`config.mk`:
```
export PLATFORM = ihp-sg13g2
export DESIGN_NAME = axi4_mid_read_arbiter
export DESIGN_NICKNAME = d
export VERILOG_FILES = /design/src/rtl/axi4_mid_read_arbiter.sv
export SDC_FILE = /design/constraint.sdc
export NUM_CORES = 1
export LEC_CHECK = 0
export ABC_AREA = 1
export BUFFER_PORTS_ARGS = -buffer_cell sg13g2_buf_1
export CORE_AREA = 20 20 462 465
export CTS_CLUSTER_SIZE = 4
export DETAILED_ROUTE_END_ITERATION = 6
export DIE_AREA = 0 0 482 485
export GPL_TIMING_DRIVEN = 0
export SETUP_SLACK_MARGIN = 0.4
export SYNTH_ARGS = -nofsm -noshare
export SYNTH_HDL_FRONTEND = slang
export SYNTH_SLANG_ARGS = --single-unit
```
`constraint.sdc`:
```
create_clock -name ap_clk -period 2.9 [get_ports ap_clk]
set_clock_uncertainty 0.05 [all_clocks]
set_input_delay 0.58 -clock ap_clk [delete_from_list [all_inputs] [get_ports ap_clk]]
set_output_delay 0.58 -clock ap_clk [all_outputs]
set_load 0.02 [all_outputs]
```
`src/rtl/axi4_mid_read_arbiter.sv`:
```
// Round-robin arbiter sharing one AXI4 read master among NUM_REQ requesters.
// Issued bursts are tracked in an in-order FIFO so R beats route back to their owner.
module axi4_mid_read_arbiter #(
  parameter int unsigned NUM_REQ   = 4,
  parameter int unsigned OUT_DEPTH = 8
) (
  input  logic                        ap_clk,
  input  logic                        areset,
  input  logic [NUM_REQ-1:0]          req_arvalid,
  input  logic [NUM_REQ*64-1:0]       req_araddr,
  input  logic [NUM_REQ*8-1:0]        req_arlen,
  output logic [NUM_REQ-1:0]          req_arready,
  output logic [NUM_REQ-1:0]          req_rvalid,
  output logic [511:0]                req_rdata,
  output logic [1:0]                  req_rresp,
  output logic                        req_rlast,
  input  logic [NUM_REQ-1:0]          req_rready,
  output logic                        m_arvalid,
  output logic [63:0]                 m_araddr,
  output logic [7:0]                  m_arlen,
  output logic [2:0]                  m_arsize,
  output logic [1:0]                  m_arburst,
  output logic                        m_arid,
  input  logic                        m_arready,
  input  logic                        m_rvalid,
  input  logic [511:0]                m_rdata,
  input  logic [1:0]                  m_rresp,
  input  logic                        m_rlast,
  output logic                        m_rready,
  output logic [$clog2(OUT_DEPTH):0]  outstanding,
  output logic                        idle
);

  localparam int unsigned IdxW = $clog2(NUM_REQ);
  localparam int unsigned PtrW = $clog2(OUT_DEPTH);
  localparam int unsigned CntW = $clog2(OUT_DEPTH) + 1;

  localparam logic [0:0] StIdle  = 1'b0;
  localparam logic [0:0] StIssue = 1'b1;

  logic [0:0]      state_q, state_d;
  logic [IdxW-1:0] last_grant_q, last_grant_d;
  logic [IdxW-1:0] grant_q, grant_d;
  logic [63:0]     araddr_q, araddr_d;
  logic [7:0]      arlen_q, arlen_d;
  logic [IdxW-1:0] fifo_q [OUT_DEPTH];
  logic [IdxW-1:0] fifo_d [OUT_DEPTH];
  logic [PtrW-1:0] wr_ptr_q, wr_ptr_d;
  logic [PtrW-1:0] rd_ptr_q, rd_ptr_d;
  logic [CntW-1:0] count_q, count_d;

  logic            any_req;
  logic [IdxW-1:0] rr_idx;
  int unsigned     cand;
  int unsigned     sel;
  logic            grant_en;
  logic            fifo_full;
  logic            fifo_empty;
  logic            push;
  logic            pop;
  logic [IdxW-1:0] head;

  assign fifo_empty = (count_q == '0);
  assign fifo_full  = (count_q == CntW'(OUT_DEPTH));
  assign head       = fifo_q[rd_ptr_q];

  // Rotating priority search starting one past the last granted requester.
  always_comb begin
    any_req = 1'b0;
    rr_idx  = last_grant_q;
    cand    = 0;
    for (int unsigned k = 1; k <= NUM_REQ; k++) begin
      cand = (32'(last_grant_q) + k) % NUM_REQ;
      if (!any_req && req_arvalid[cand]) begin
        any_req = 1'b1;
        rr_idx  = IdxW'(cand);
      end
    end
  end

  assign grant_en = (state_q == StIdle) && any_req && !fifo_full && !areset;
  assign sel      = 32'(rr_idx);

  always_comb begin
    for (int i = 0; i < int'(NUM_REQ); i++) begin
      req_arready[i] = grant_en && (rr_idx == IdxW'(i));
    end
  end

  always_comb begin
    state_d      = state_q;
    grant_d      = grant_q;
    last_grant_d = last_grant_q;
    araddr_d     = araddr_q;
    arlen_d      = arlen_q;
    push         = 1'b0;
    case (state_q)
      StIdle: begin
        if (grant_en) begin
          grant_d  = rr_idx;
          araddr_d = req_araddr[64*sel +: 64];
          arlen_d  = req_arlen[8*sel +: 8];
          state_d  = StIssue;
        end
      end
      StIssue: begin
        if (m_arready) begin
          push         = 1'b1;
          last_grant_d = grant_q;
          state_d      = StIdle;
        end
      end
      default: state_d = StIdle;
    endcase
  end

  assign pop = !fifo_empty && m_rvalid && m_rready && m_rlast;

  always_comb begin
    fifo_d   = fifo_q;
    wr_ptr_d = wr_ptr_q;
    rd_ptr_d = rd_ptr_q;
    count_d  = count_q;
    if (push) begin
      fifo_d[wr_ptr_q] = grant_q;
      wr_ptr_d = (wr_ptr_q == PtrW'(OUT_DEPTH - 1)) ? '0 : wr_ptr_q + PtrW'(1);
    end
    if (pop) begin
      rd_ptr_d = (rd_ptr_q == PtrW'(OUT_DEPTH - 1)) ? '0 : rd_ptr_q + PtrW'(1);
    end
    if (push && !pop) begin
      count_d = count_q + CntW'(1);
    end else if (pop && !push) begin
      count_d = count_q - CntW'(1);
    end
  end

  // Beats go only to the owner of the oldest outstanding burst.
  always_comb begin
    req_rvalid = '0;
    m_rready   = 1'b0;
    if (!fifo_empty) begin
      m_rready = req_rready[head];
      for (int i = 0; i < int'(NUM_REQ); i++) begin
        req_rvalid[i] = m_rvalid && (head == IdxW'(i));
      end
    end
  end

  always_ff @(posedge ap_clk) begin
    if (areset) begin
      state_q      <= StIdle;
      last_grant_q <= IdxW'(NUM_REQ - 1);
      grant_q      <= '0;
      araddr_q     <= '0;
      arlen_q      <= '0;
      wr_ptr_q     <= '0;
      rd_ptr_q     <= '0;
      count_q      <= '0;
    end else begin
      state_q      <= state_d;
      last_grant_q <= last_grant_d;
      grant_q      <= grant_d;
      araddr_q     <= araddr_d;
      arlen_q      <= arlen_d;
      wr_ptr_q     <= wr_ptr_d;
      rd_ptr_q     <= rd_ptr_d;
      count_q      <= count_d;
    end
  end

  // Entries are only read while counted, so the storage needs no reset.
  always_ff @(posedge ap_clk) begin
    fifo_q <= fifo_d;
  end

  assign m_arvalid   = (state_q == StIssue);
  assign m_araddr    = araddr_q;
  assign m_arlen     = arlen_q;
  assign m_arsize    = 3'b110;
  assign m_arburst   = 2'b01;
  assign m_arid      = 1'b0;
  assign req_rdata   = m_rdata;
  assign req_rresp   = m_rresp;
  assign req_rlast   = m_rlast;
  assign outstanding = count_q;
  assign idle        = (state_q == StIdle) && fifo_empty;

endmodule

```
==> flow_summary.json, run 1 <==
{
  "grt_overflow": 0,
  "netlist_area_sq_um": 16000,
  "die_height_microns": 485,
  "rows": 117,
  "initial_core_util": 0.0817,
  "nWellTaps": 0,
  "worst_slack_ps": 431,
  "grt_pass1_vias": 13100,
  "power_switching_mw": 2.93,
  "worst-path-max-fanout": 8,
  "use_metal3": 0.141,
  "power.density_nw_per_um2": 294,
  "drive_gt1_frac": 0.0842,
  "crit_path_end_kind": "flop",
  "ys_seq_area_frac": 0.316,
  "grt_use_metal2": 0.151,
  "grt_usage": 0.0769,
  "coreArea_sq_um": 195000,
  "cts-htree-levels": 4,
  "combPwrFrac": 0.496,
  "drc_errors": 0,
  "fanout_violations": 1,
  "critPathRequiredTime_ps": 2950,
  "p_int_mw": 4.41,
  "synth_ff_type": "dfrbpq_1",
  "clk_latency_ps": 240,
  "dp.final_hpwl_microns": 139000,
  "dp.cells": 2372,
  "drt-pass1-iter-count": 5,
  "postLayoutCoreUtil": 0.128,
  "synth_seq_cells": 103,
  "instances_no_fill": 2425,
  "grt_max_degree": 17,
  "setup_violations": 0,
  "fp.dieW_microns": 482,
  "worst_ep_arrival_time_ps": 2520,
  "pre_cts_ws_ps": -708,
  "cts_root_buf": "buf_16",
  "io_pins": 1423,
  "clk_pin_slew_ps": 30,
  "dieArea_sq_um": 234000,
  "slew_headroom": 0.719,
  "fin_crit_ps": 2470,
  "vdd.ir_drop.worst_mv": 5.82,
  "fin_crit_sh": 0.851,
  "numPortBuffers": 901,
  "p_sw_frac": 0.399,
  "antenna_left": 0,
  "fin_nets": 3219,
  "antenna_found_initial": 39,
  "hp-class": "flop to flop",
  "finalMaxSlewViolations": 0,
  "rsz0062_at_grt": "yes",
  "place.gp.congestion": 0.854,
  "syn2layout_area_growth_pct": 56.8,
  "avgSynthCellArea_sq_um": 12.2,
  "crit_type": "input pin to flop",
  "max_cap_viol_count": 0,
  "routed_wl_microns": 148000,
  "wl_per_cell_microns": 61.0,
  "hold_viol": 0,
  "violations": "max-fanout violations",
  "yosysWarnings": 1,
  "cts_num_sinks": 103,
  "n_fill_cell": 14600,
  "synthDistinctLibCells": 33,
  "tns_ps": 0,
  "cts_max_path_buffers": 2,
  "fmax_mhz": 405,
  "viasPerCell": 5.35,
  "syn-instance-count": 1305,
  "cts_tree": "done",
  "worstSetupStartpointType": "input pin",
  "seq_area_sq_um": 5050,
  "busiest_layer": "Metal2",
  "multi_input_area_sq_um": 5950,
  "leakage_nw": 10700,
  "outcome": "finished with violations",
  "clockPowerShare": 0.189,
  "grt_pass1_wl_microns": 176000,
  "worst_pin_slew_ps": 704,
  "num_vias": 13000,
  "drt_iter0_markers": 867,
  "power_mw": 7.36,
  "power_frac_seq": 0.315,
  "use_metal4": 0.00787,
  "cts_buffers": 17
}
[repair_timing]
action                                  CTS  global route
resized for setup                        32            25
hold buffers                              0             0
endpoints found under the hold margin     0             0
endpoints found under the setup margin   82            12
setup buffers                             4             7
pin swaps                                 5            11
[layer usage]
metal / vias up / wire length (microns)
Metal1: 6028 / -
Metal2: 6237 / 62700
Metal3: 596 / 74900
Metal4: 118 / 5980
Metal5: - / 4260
[placed cells by master, fill, tap and decap left out, types with 2 or more instances in the layout]
master,instances
buf_1,1498
nand2_1,109
tiehi,106
dfrbpq_1,102
o21ai_1,97
a22oi_1,87
a21oi_2,73
and2_1,44
nand2_2,38
nor2_1,31
inv_1,29
a221oi_1,29
buf_16,27
nand3_1,24
buf_8,22
antennanp,14
a21oi_1,14
buf_2,14
buf_4,13
nor2b_1,12
nor2_2,8
nor3_1,8
nand2b_1,5
xnor2_1,4
inv_4,3
tielo,3
inv_2,2
nand3b_1,2
[kinds of logic after synthesis]
logic type	synth area share
compound gates	0.215
xor+xnor	0.00455
buf+inv	0.311
flops	0.316
other cells	0.000910
simple gates	0.152
[worst max-delay path, stage by stage]
cell	delay [ps]
buf_1	50
inv_1	50
o21ai_1	160
nor2_2	70
nor2_2	90
a21oi_2	90
xnor2_1	100
buf_2	100
inv_4	40
nor2_2	40
buf_8	90
buf_8	110
buf_8	90
buf_4	100
a221oi_1	570
a21oi_1	170
[power groups by stage]
stage,combinational [mW],clock (mW),sequential [mW]
after floorplan,1.83,0,2.43
after global placement,3.31,0,2.32
after detailed placement,3.55,0,2.33
after CTS,3.60,1.44,2.31
after global routing,3.95,1.51,2.33
final,3.65,1.39,2.32
[synth_stat cells, types with 8 or more instances]
cell / count / area [sq um]
a21oi_1: 16 / 145
o21ai_1: 97 / 880
nor2_1: 32 / 232
a221oi_1: 29 / 421
and2_1: 44 / 399
buf_1: 548 / 3980
a21oi_2: 71 / 1030
nand3_1: 24 / 218
buf_4: 12 / 174
nor2b_1: 12 / 109
nand2_1: 112 / 813
buf_8: 13 / 307
inv_1: 22 / 120
nand2_2: 35 / 381
dfrbpq_1: 103 / 5050
a22oi_1: 87 / 944
nor3_1: 8 / 72.6
[through the flow]
stage / instance area (sq um) / hold WS, ps
after floorplan: 16700 / 216
after global placement: 23300 / 227
after detailed placement: 23700 / 231
after CTS: 24700 / 240
after global routing: 25000 / 255
final: 25000 / 236
[worst paths after layout]
kind | to | cells past startpoint | slack, ps | startpoint
max | m_arlen[7] | 16 | 430 | req_arvalid[1]
min reg2reg | fifo_q[11] | 2 | 240 | fifo_q[11]
min | fifo_q[11] | 2 | 240 | fifo_q[11]
max reg2reg | m_arlen[7] | 17 | 500 | last_grant_q[0]
[sequential cells by signal, summed over array words and instances, names as in the netlist]
register and flops:
fifo_q 16, grant_q 2, last_grant_q 2, m_araddr 64
m_arlen 8, m_arvalid 1, outstanding 4, rd_ptr_q 3
wr_ptr_q 3
[area by class of cell]
class,instances,share of cell area
clock inverter,9,0.00196
multi-input combinational,591,0.238
clock buffer,17,0.0308
tie,109,0.0316
buffer,584,0.194
inverter,25,0.00624
antenna,14,0.00305
timing repair buffer,973,0.292
sequential,103,0.202
Power figures use the tool's default switching activity.
==> inputs of run 2 (changes only) <==
Settings changed: ABC_AREA 1 to default, CORE_AREA 20 20 462 465 to 20 20 468 471, DIE_AREA 0 0 482 485 to 0 0 488 491.
==> flow_summary.json, run 2 <==
{
  "outcome": "finished with violations",
  "violations": "max-fanout violations",
  "cts-htree-levels": 4,
  "max_cap_viol_count": 0,
  "rsz0062_at_grt": "yes",
  "fmax_mhz": 413,
  "clk_latency_ps": 240,
  "numPortBuffers": 901,
  "largest_reg_flops": 64,
  "power.density_nw_per_um2": 240,
  "drt_iter0_markers": 750,
  "ys_seq_area_frac": 0.327,
  "mostFrequentLayoutCells": "buf_1 (1,490), tiehi (106), dfrbpq_1 (103)",
  "leakage_nw": 11000,
  "viasPerCell": 5.40,
  "worst_pin_slew_ps": 564,
  "synth_ff_type": "dfrbpq_1",
  "dp.final_hpwl_microns": 163000,
  "syn2layout_area_growth_pct": 56.1,
  "syn-instance-count": 1089,
  "setup_violations": 0,
  "drt-pass1-iter-count": 4,
  "place.gp.congestion": 0.925,
  "postLayoutCoreUtil": 0.121,
  "grt_max_degree": 17,
  "vdd.ir_drop.worst_mv": 4.97,
  "io_pins": 1423,
  "slew_headroom": 0.775,
  "grt_pass1_wl_microns": 202000,
  "cts_buffers": 17,
  "fin_crit_sh": 0.835,
  "cts_num_sinks": 103,
  "layout_commonest_cell": "buf_1",
  "fanout_violations": 1,
  "synth_top_cell_by_area": "dfrbpq_1",
  "worstSetupStartpointType": "input pin",
  "hp-class": "flop to flop",
  "cts_max_path_buffers": 2,
  "fp.dieW_microns": 488,
  "avgSynthCellArea_sq_um": 14.2,
  "hold_viol": 0,
  "critPathRequiredTime_ps": 2270,
  "n_fill_cell": 15000,
  "synth_top_cell_area_share": 0.327,
  "crit_path_end_kind": "output pin",
  "nWellTaps": 0,
  "yosysWarnings": 1,
  "finalMaxSlewViolations": 0,
  "yosysMostFrequentCell": "buf_1",
  "routed_wl_microns": 172000,
  "antenna_found_initial": 41,
  "antenna_left": 0,
  "initial_core_util": 0.0773,
  "drive_gt1_frac": 0.0258,
  "cts_setup_buffers": 0,
  "fin_nets": 2976,
  "worst_slack_ps": 479,
  "synthDistinctLibCells": 30,
  "cts_tree": "done",
  "wl_per_cell_microns": 78.8,
  "cts_root_buf": "buf_16",
  "grt_overflow": 0,
  "clk_pin_slew_ps": 30,
  "synth.area.top_cells": "dfrbpq_1 (33%), buf_1 (26%), mux4_1 (19%)",
  "fin_hold_ws_ps": 247,
  "cts_hold_buf": 0,
  "num_vias": 11800,
  "power_mw": 5.79,
  "drc_errors": 0,
  "fin_crit_ps": 2420,
  "grt_pass1_vias": 12300,
  "crit_type": "input pin to output pin",
  "netlist_area_sq_um": 15400,
  "worst_ep_arrival_time_ps": 1790,
  "pre_cts_ws_ps": -391,
  "grt_usage": 0.0890,
  "synthTopCellsByCount": "buf_1 (558), dfrbpq_1 (103), nand2_1 (80)",
  "coreArea_sq_um": 200000,
  "worst-path-max-fanout": 8,
  "dieArea_sq_um": 240000,
  "synth_seq_cells": 103,
  "die_height_microns": 491,
  "rows": 118
}
run 2: worst max-delay path: stages:
cell and delay, ps:
buf_1 100, nand2b_1 100, a21o_1 120, nand3_1 50, buf_4 120, buf_8 100, buf_8 110, buf_2 150
buf_8 120, nor2b_1 100, buf_2 120
run 2: kinds of logic (layout without fill, tap and decap cells):
kind of cell | Yosys count | count (layout) | synth area share
buf+inv | 577 | 1549 | 0.280
simple gates | 214 | 214 | 0.115
mux | 105 | 105 | 0.222
flops | 103 | 103 | 0.327
compound gates | 80 | 80 | 0.0476
xor+xnor | 8 | 8 | 0.00752
other cells | 2 | 119 | 0.000940
run 2: layout make-up:
cell class                 instances  area (sq um)  share of cell area
sequential                       103          5050               0.209
clock inverter                     9          49.0             0.00203
tie                              109           791              0.0328
clock buffer                      17           771              0.0320
inverter                           3          16.3            0.000677
antenna                           10          54.4             0.00226
timing repair buffer             946          6970               0.289
buffer                           574          4350               0.180
multi-input combinational        407          6070               0.252
run 2: final timing paths:
kind                   start              to  slack, ps  cells after the start
max           req_arvalid[1]  req_arready[3]        480                     11
min             m_araddr[53]    m_araddr[53]        250                      2
max reg2reg  last_grant_q[0]    m_araddr[25]        840                     11
min reg2reg     m_araddr[53]    m_araddr[53]        250                      2
run 2: per-stage QoR:
step | std cells | setup TNS, ps | instance area (sq um)
2_1_floorplan | 1196 | 0 | 16200
3_3_place_gp | 2097 | 0 | 22800
3_5_place_dp | 2142 | -5900 | 23100
4_1_cts | 2168 | 0 | 24000
5_1_grt | 2173 | 0 | 24100
6_report | 2178 | 0 | 24100
run 2: metal layers:
layer,vias to the layer above,routed length [microns],global-route usage
Metal5,-,938,0.000607
Metal4,114,14400,0.0268
Metal3,613,87900,0.164
Metal2,5722,68500,0.166
Metal1,5308,-,-
run 2: where the power goes:
part           switching [mW]  internal, mW  total [mW]
combinational            1.30         0.815        2.12
sequential             0.0700          2.18        2.25
clock                   0.548         0.858        1.42
total                    1.92          3.85        5.79
run 2: repair_timing:
item / 4_1_cts / 5_1_grt
gates resized for setup: 27 / 6
endpoints found under the hold margin: 0 / 0
pin swaps: 0 / 0
setup endpoints to repair: 65 / 9
==> inputs of run 3 (changes only) <==
Settings changed: CORE_AREA 20 20 468 471 to 20 20 461 464, DIE_AREA 0 0 488 491 to 0 0 481 484.
Clock period 2.9 ns to 2.4 ns, I/O delays scaled along.
==> flow_summary.json, run 3 (synthesis results as in run 2) <==
{
  "place.gp.congestion": 0.920,
  "viasPerCell": 5.38,
  "initial_core_util": 0.0799,
  "grt_pass1_vias": 12500,
  "dp.cells": 2142,
  "grt_max_degree": 17,
  "route.metal3.wl_microns": 84600,
  "cts_buffers": 17,
  "seq_area_sq_um": 5050,
  "io_pins": 1423,
  "fanout_violations": 1,
  "fin_crit_sh": 0.819,
  "hp-class": "flop to flop",
  "finalMaxSlewViolations": 0,
  "clk_pin_slew_ps": 30,
  "crit_path_end_kind": "output pin",
  "worst_slack_ps": 434,
  "cts_root_buf": "buf_16",
  "cts_max_path_buffers": 2,
  "n_fill_cell": 14500,
  "vdd.ir_drop.worst_mv": 5.91,
  "fin_nets": 2999,
  "crit_type": "input pin to output pin",
  "power.density_nw_per_um2": 285,
  "dieArea_sq_um": 233000,
  "worst_ep_arrival_time_ps": 1440,
  "max_cap_viol_count": 0,
  "hold_viol": 0,
  "nWellTaps": 0,
  "slew_headroom": 0.833,
  "final_cell_area_sq_um": 24700,
  "routed_wl_microns": 169000,
  "cts_tree": "done",
  "rsz0062_at_grt": "yes",
  "coreArea_sq_um": 193000,
  "fp.dieW_microns": 481,
  "instances_no_fill": 2198,
  "outcome": "finished with violations",
  "layout_commonest_cell": "buf_1",
  "dpl-instance-area_sq_um": 23100,
  "cts_num_sinks": 103,
  "worst-path-max-fanout": 7,
  "grt_usage": 0.0899,
  "worstSetupStartpointType": "input pin",
  "leakage_nw": 10600,
  "fin_crit_ps": 1970,
  "violations": "max-fanout violations",
  "critPathRequiredTime_ps": 1870,
  "cts-htree-levels": 4,
  "largest_reg_flops": 64,
  "worst_pin_slew_ps": 419,
  "metal2Wirelength_microns": 68600,
  "antenna_left": 0,
  "grt_pass1_wl_microns": 199000,
  "numPortBuffers": 901,
  "antenna_found_initial": 44,
  "drc_errors": 0,
  "rows": 116,
  "wl_per_cell_microns": 76.8,
  "multi_input_area_sq_um": 6100,
  "num_vias": 11800,
  "dp.final_hpwl_microns": 160000,
  "syn2layout_area_growth_pct": 59.9,
  "mostFrequentLayoutCells": "buf_1 (1,492), tiehi (106), dfrbpq_1 (101)",
  "drt_iter0_markers": 900,
  "setup_violations": 0,
  "dr_wl_metal4_microns": 14100,
  "grt_overflow": 0,
  "die_height_microns": 484,
  "fmax_mhz": 509,
  "pre_cts_ws_ps": -581,
  "drt-pass1-iter-count": 5,
  "clk_latency_ps": 230,
  "drive_gt1_frac": 0.0402
}
[run 3: critical path: stages]
cell	delay, ps
buf_16	60
nand2b_1	50
buf_1	70
o21ai_1	50
o21ai_1	90
buf_2	110
buf_8	80
buf_16	70
buf_16	70
buf_16	60
nand2_2	70
nor2b_1	70
buf_2	110
[run 3: cell type report]
cell class	count	area share
diodes	7	0.00154
repair buffers	969	0.300
multi-input cells	407	0.247
clock inverters	9	0.00198
plain buffers	574	0.181
tie cells	109	0.0320
flip-flops and latches	103	0.204
inverters	3	0.000661
clock buffers	17	0.0312
[run 3: power breakdown]
| part | internal [mW] | switching [mW] |
|---|---|---|
| Combinational | 1.06 | 1.58 |
| Sequential | 2.64 | 0.0838 |
| Clock | 1.04 | 0.645 |
| Total | 4.73 | 2.30 |
[run 3: per-layer routing]
layer	up-vias	global-route usage	part of all wire
Metal1	5340	-	-
Metal2	5747	0.168	0.41
Metal3	598	0.164	0.50
Metal4	131	0.0277	0.084
Metal5	-	0.00181	0.0085
[run 3: through the flow]
| stage | utilization | hold slack [ps] | total power [mW] | setup TNS, ps |
|---|---|---|---|---|
| final | 0.128 | 249 | 7.05 | 0 |
| after global routing | 0.128 | 265 | 7.38 | 0 |
| after CTS | 0.126 | 249 | 7.11 | 0 |
| after detailed placement | 0.119 | 240 | 5.28 | -21520 |
| after global placement | 0.118 | 236 | 5.21 | -865 |
| after floorplan | - | 249 | 4.08 | 0 |
[run 3: path summary, 6_finish.rpt]
check | startpoint | end | slack (ps) | cells after the start
max | req_arvalid[1] | req_arready[3] | 430 | 13
min | m_araddr[17] | m_araddr[17] | 250 | 2
max reg2reg | last_grant_q[0] | m_araddr[25] | 570 | 12
min reg2reg | m_araddr[17] | m_araddr[17] | 250 | 2
[run 3: repair_timing]
action | 4_1_cts | 5_1_grt
hold buffers | 0 | 0
resized for setup | 65 | 19
endpoints found under the setup margin | 83 | 32
setup buffers | 8 | 15
pin swaps | 5 | 7
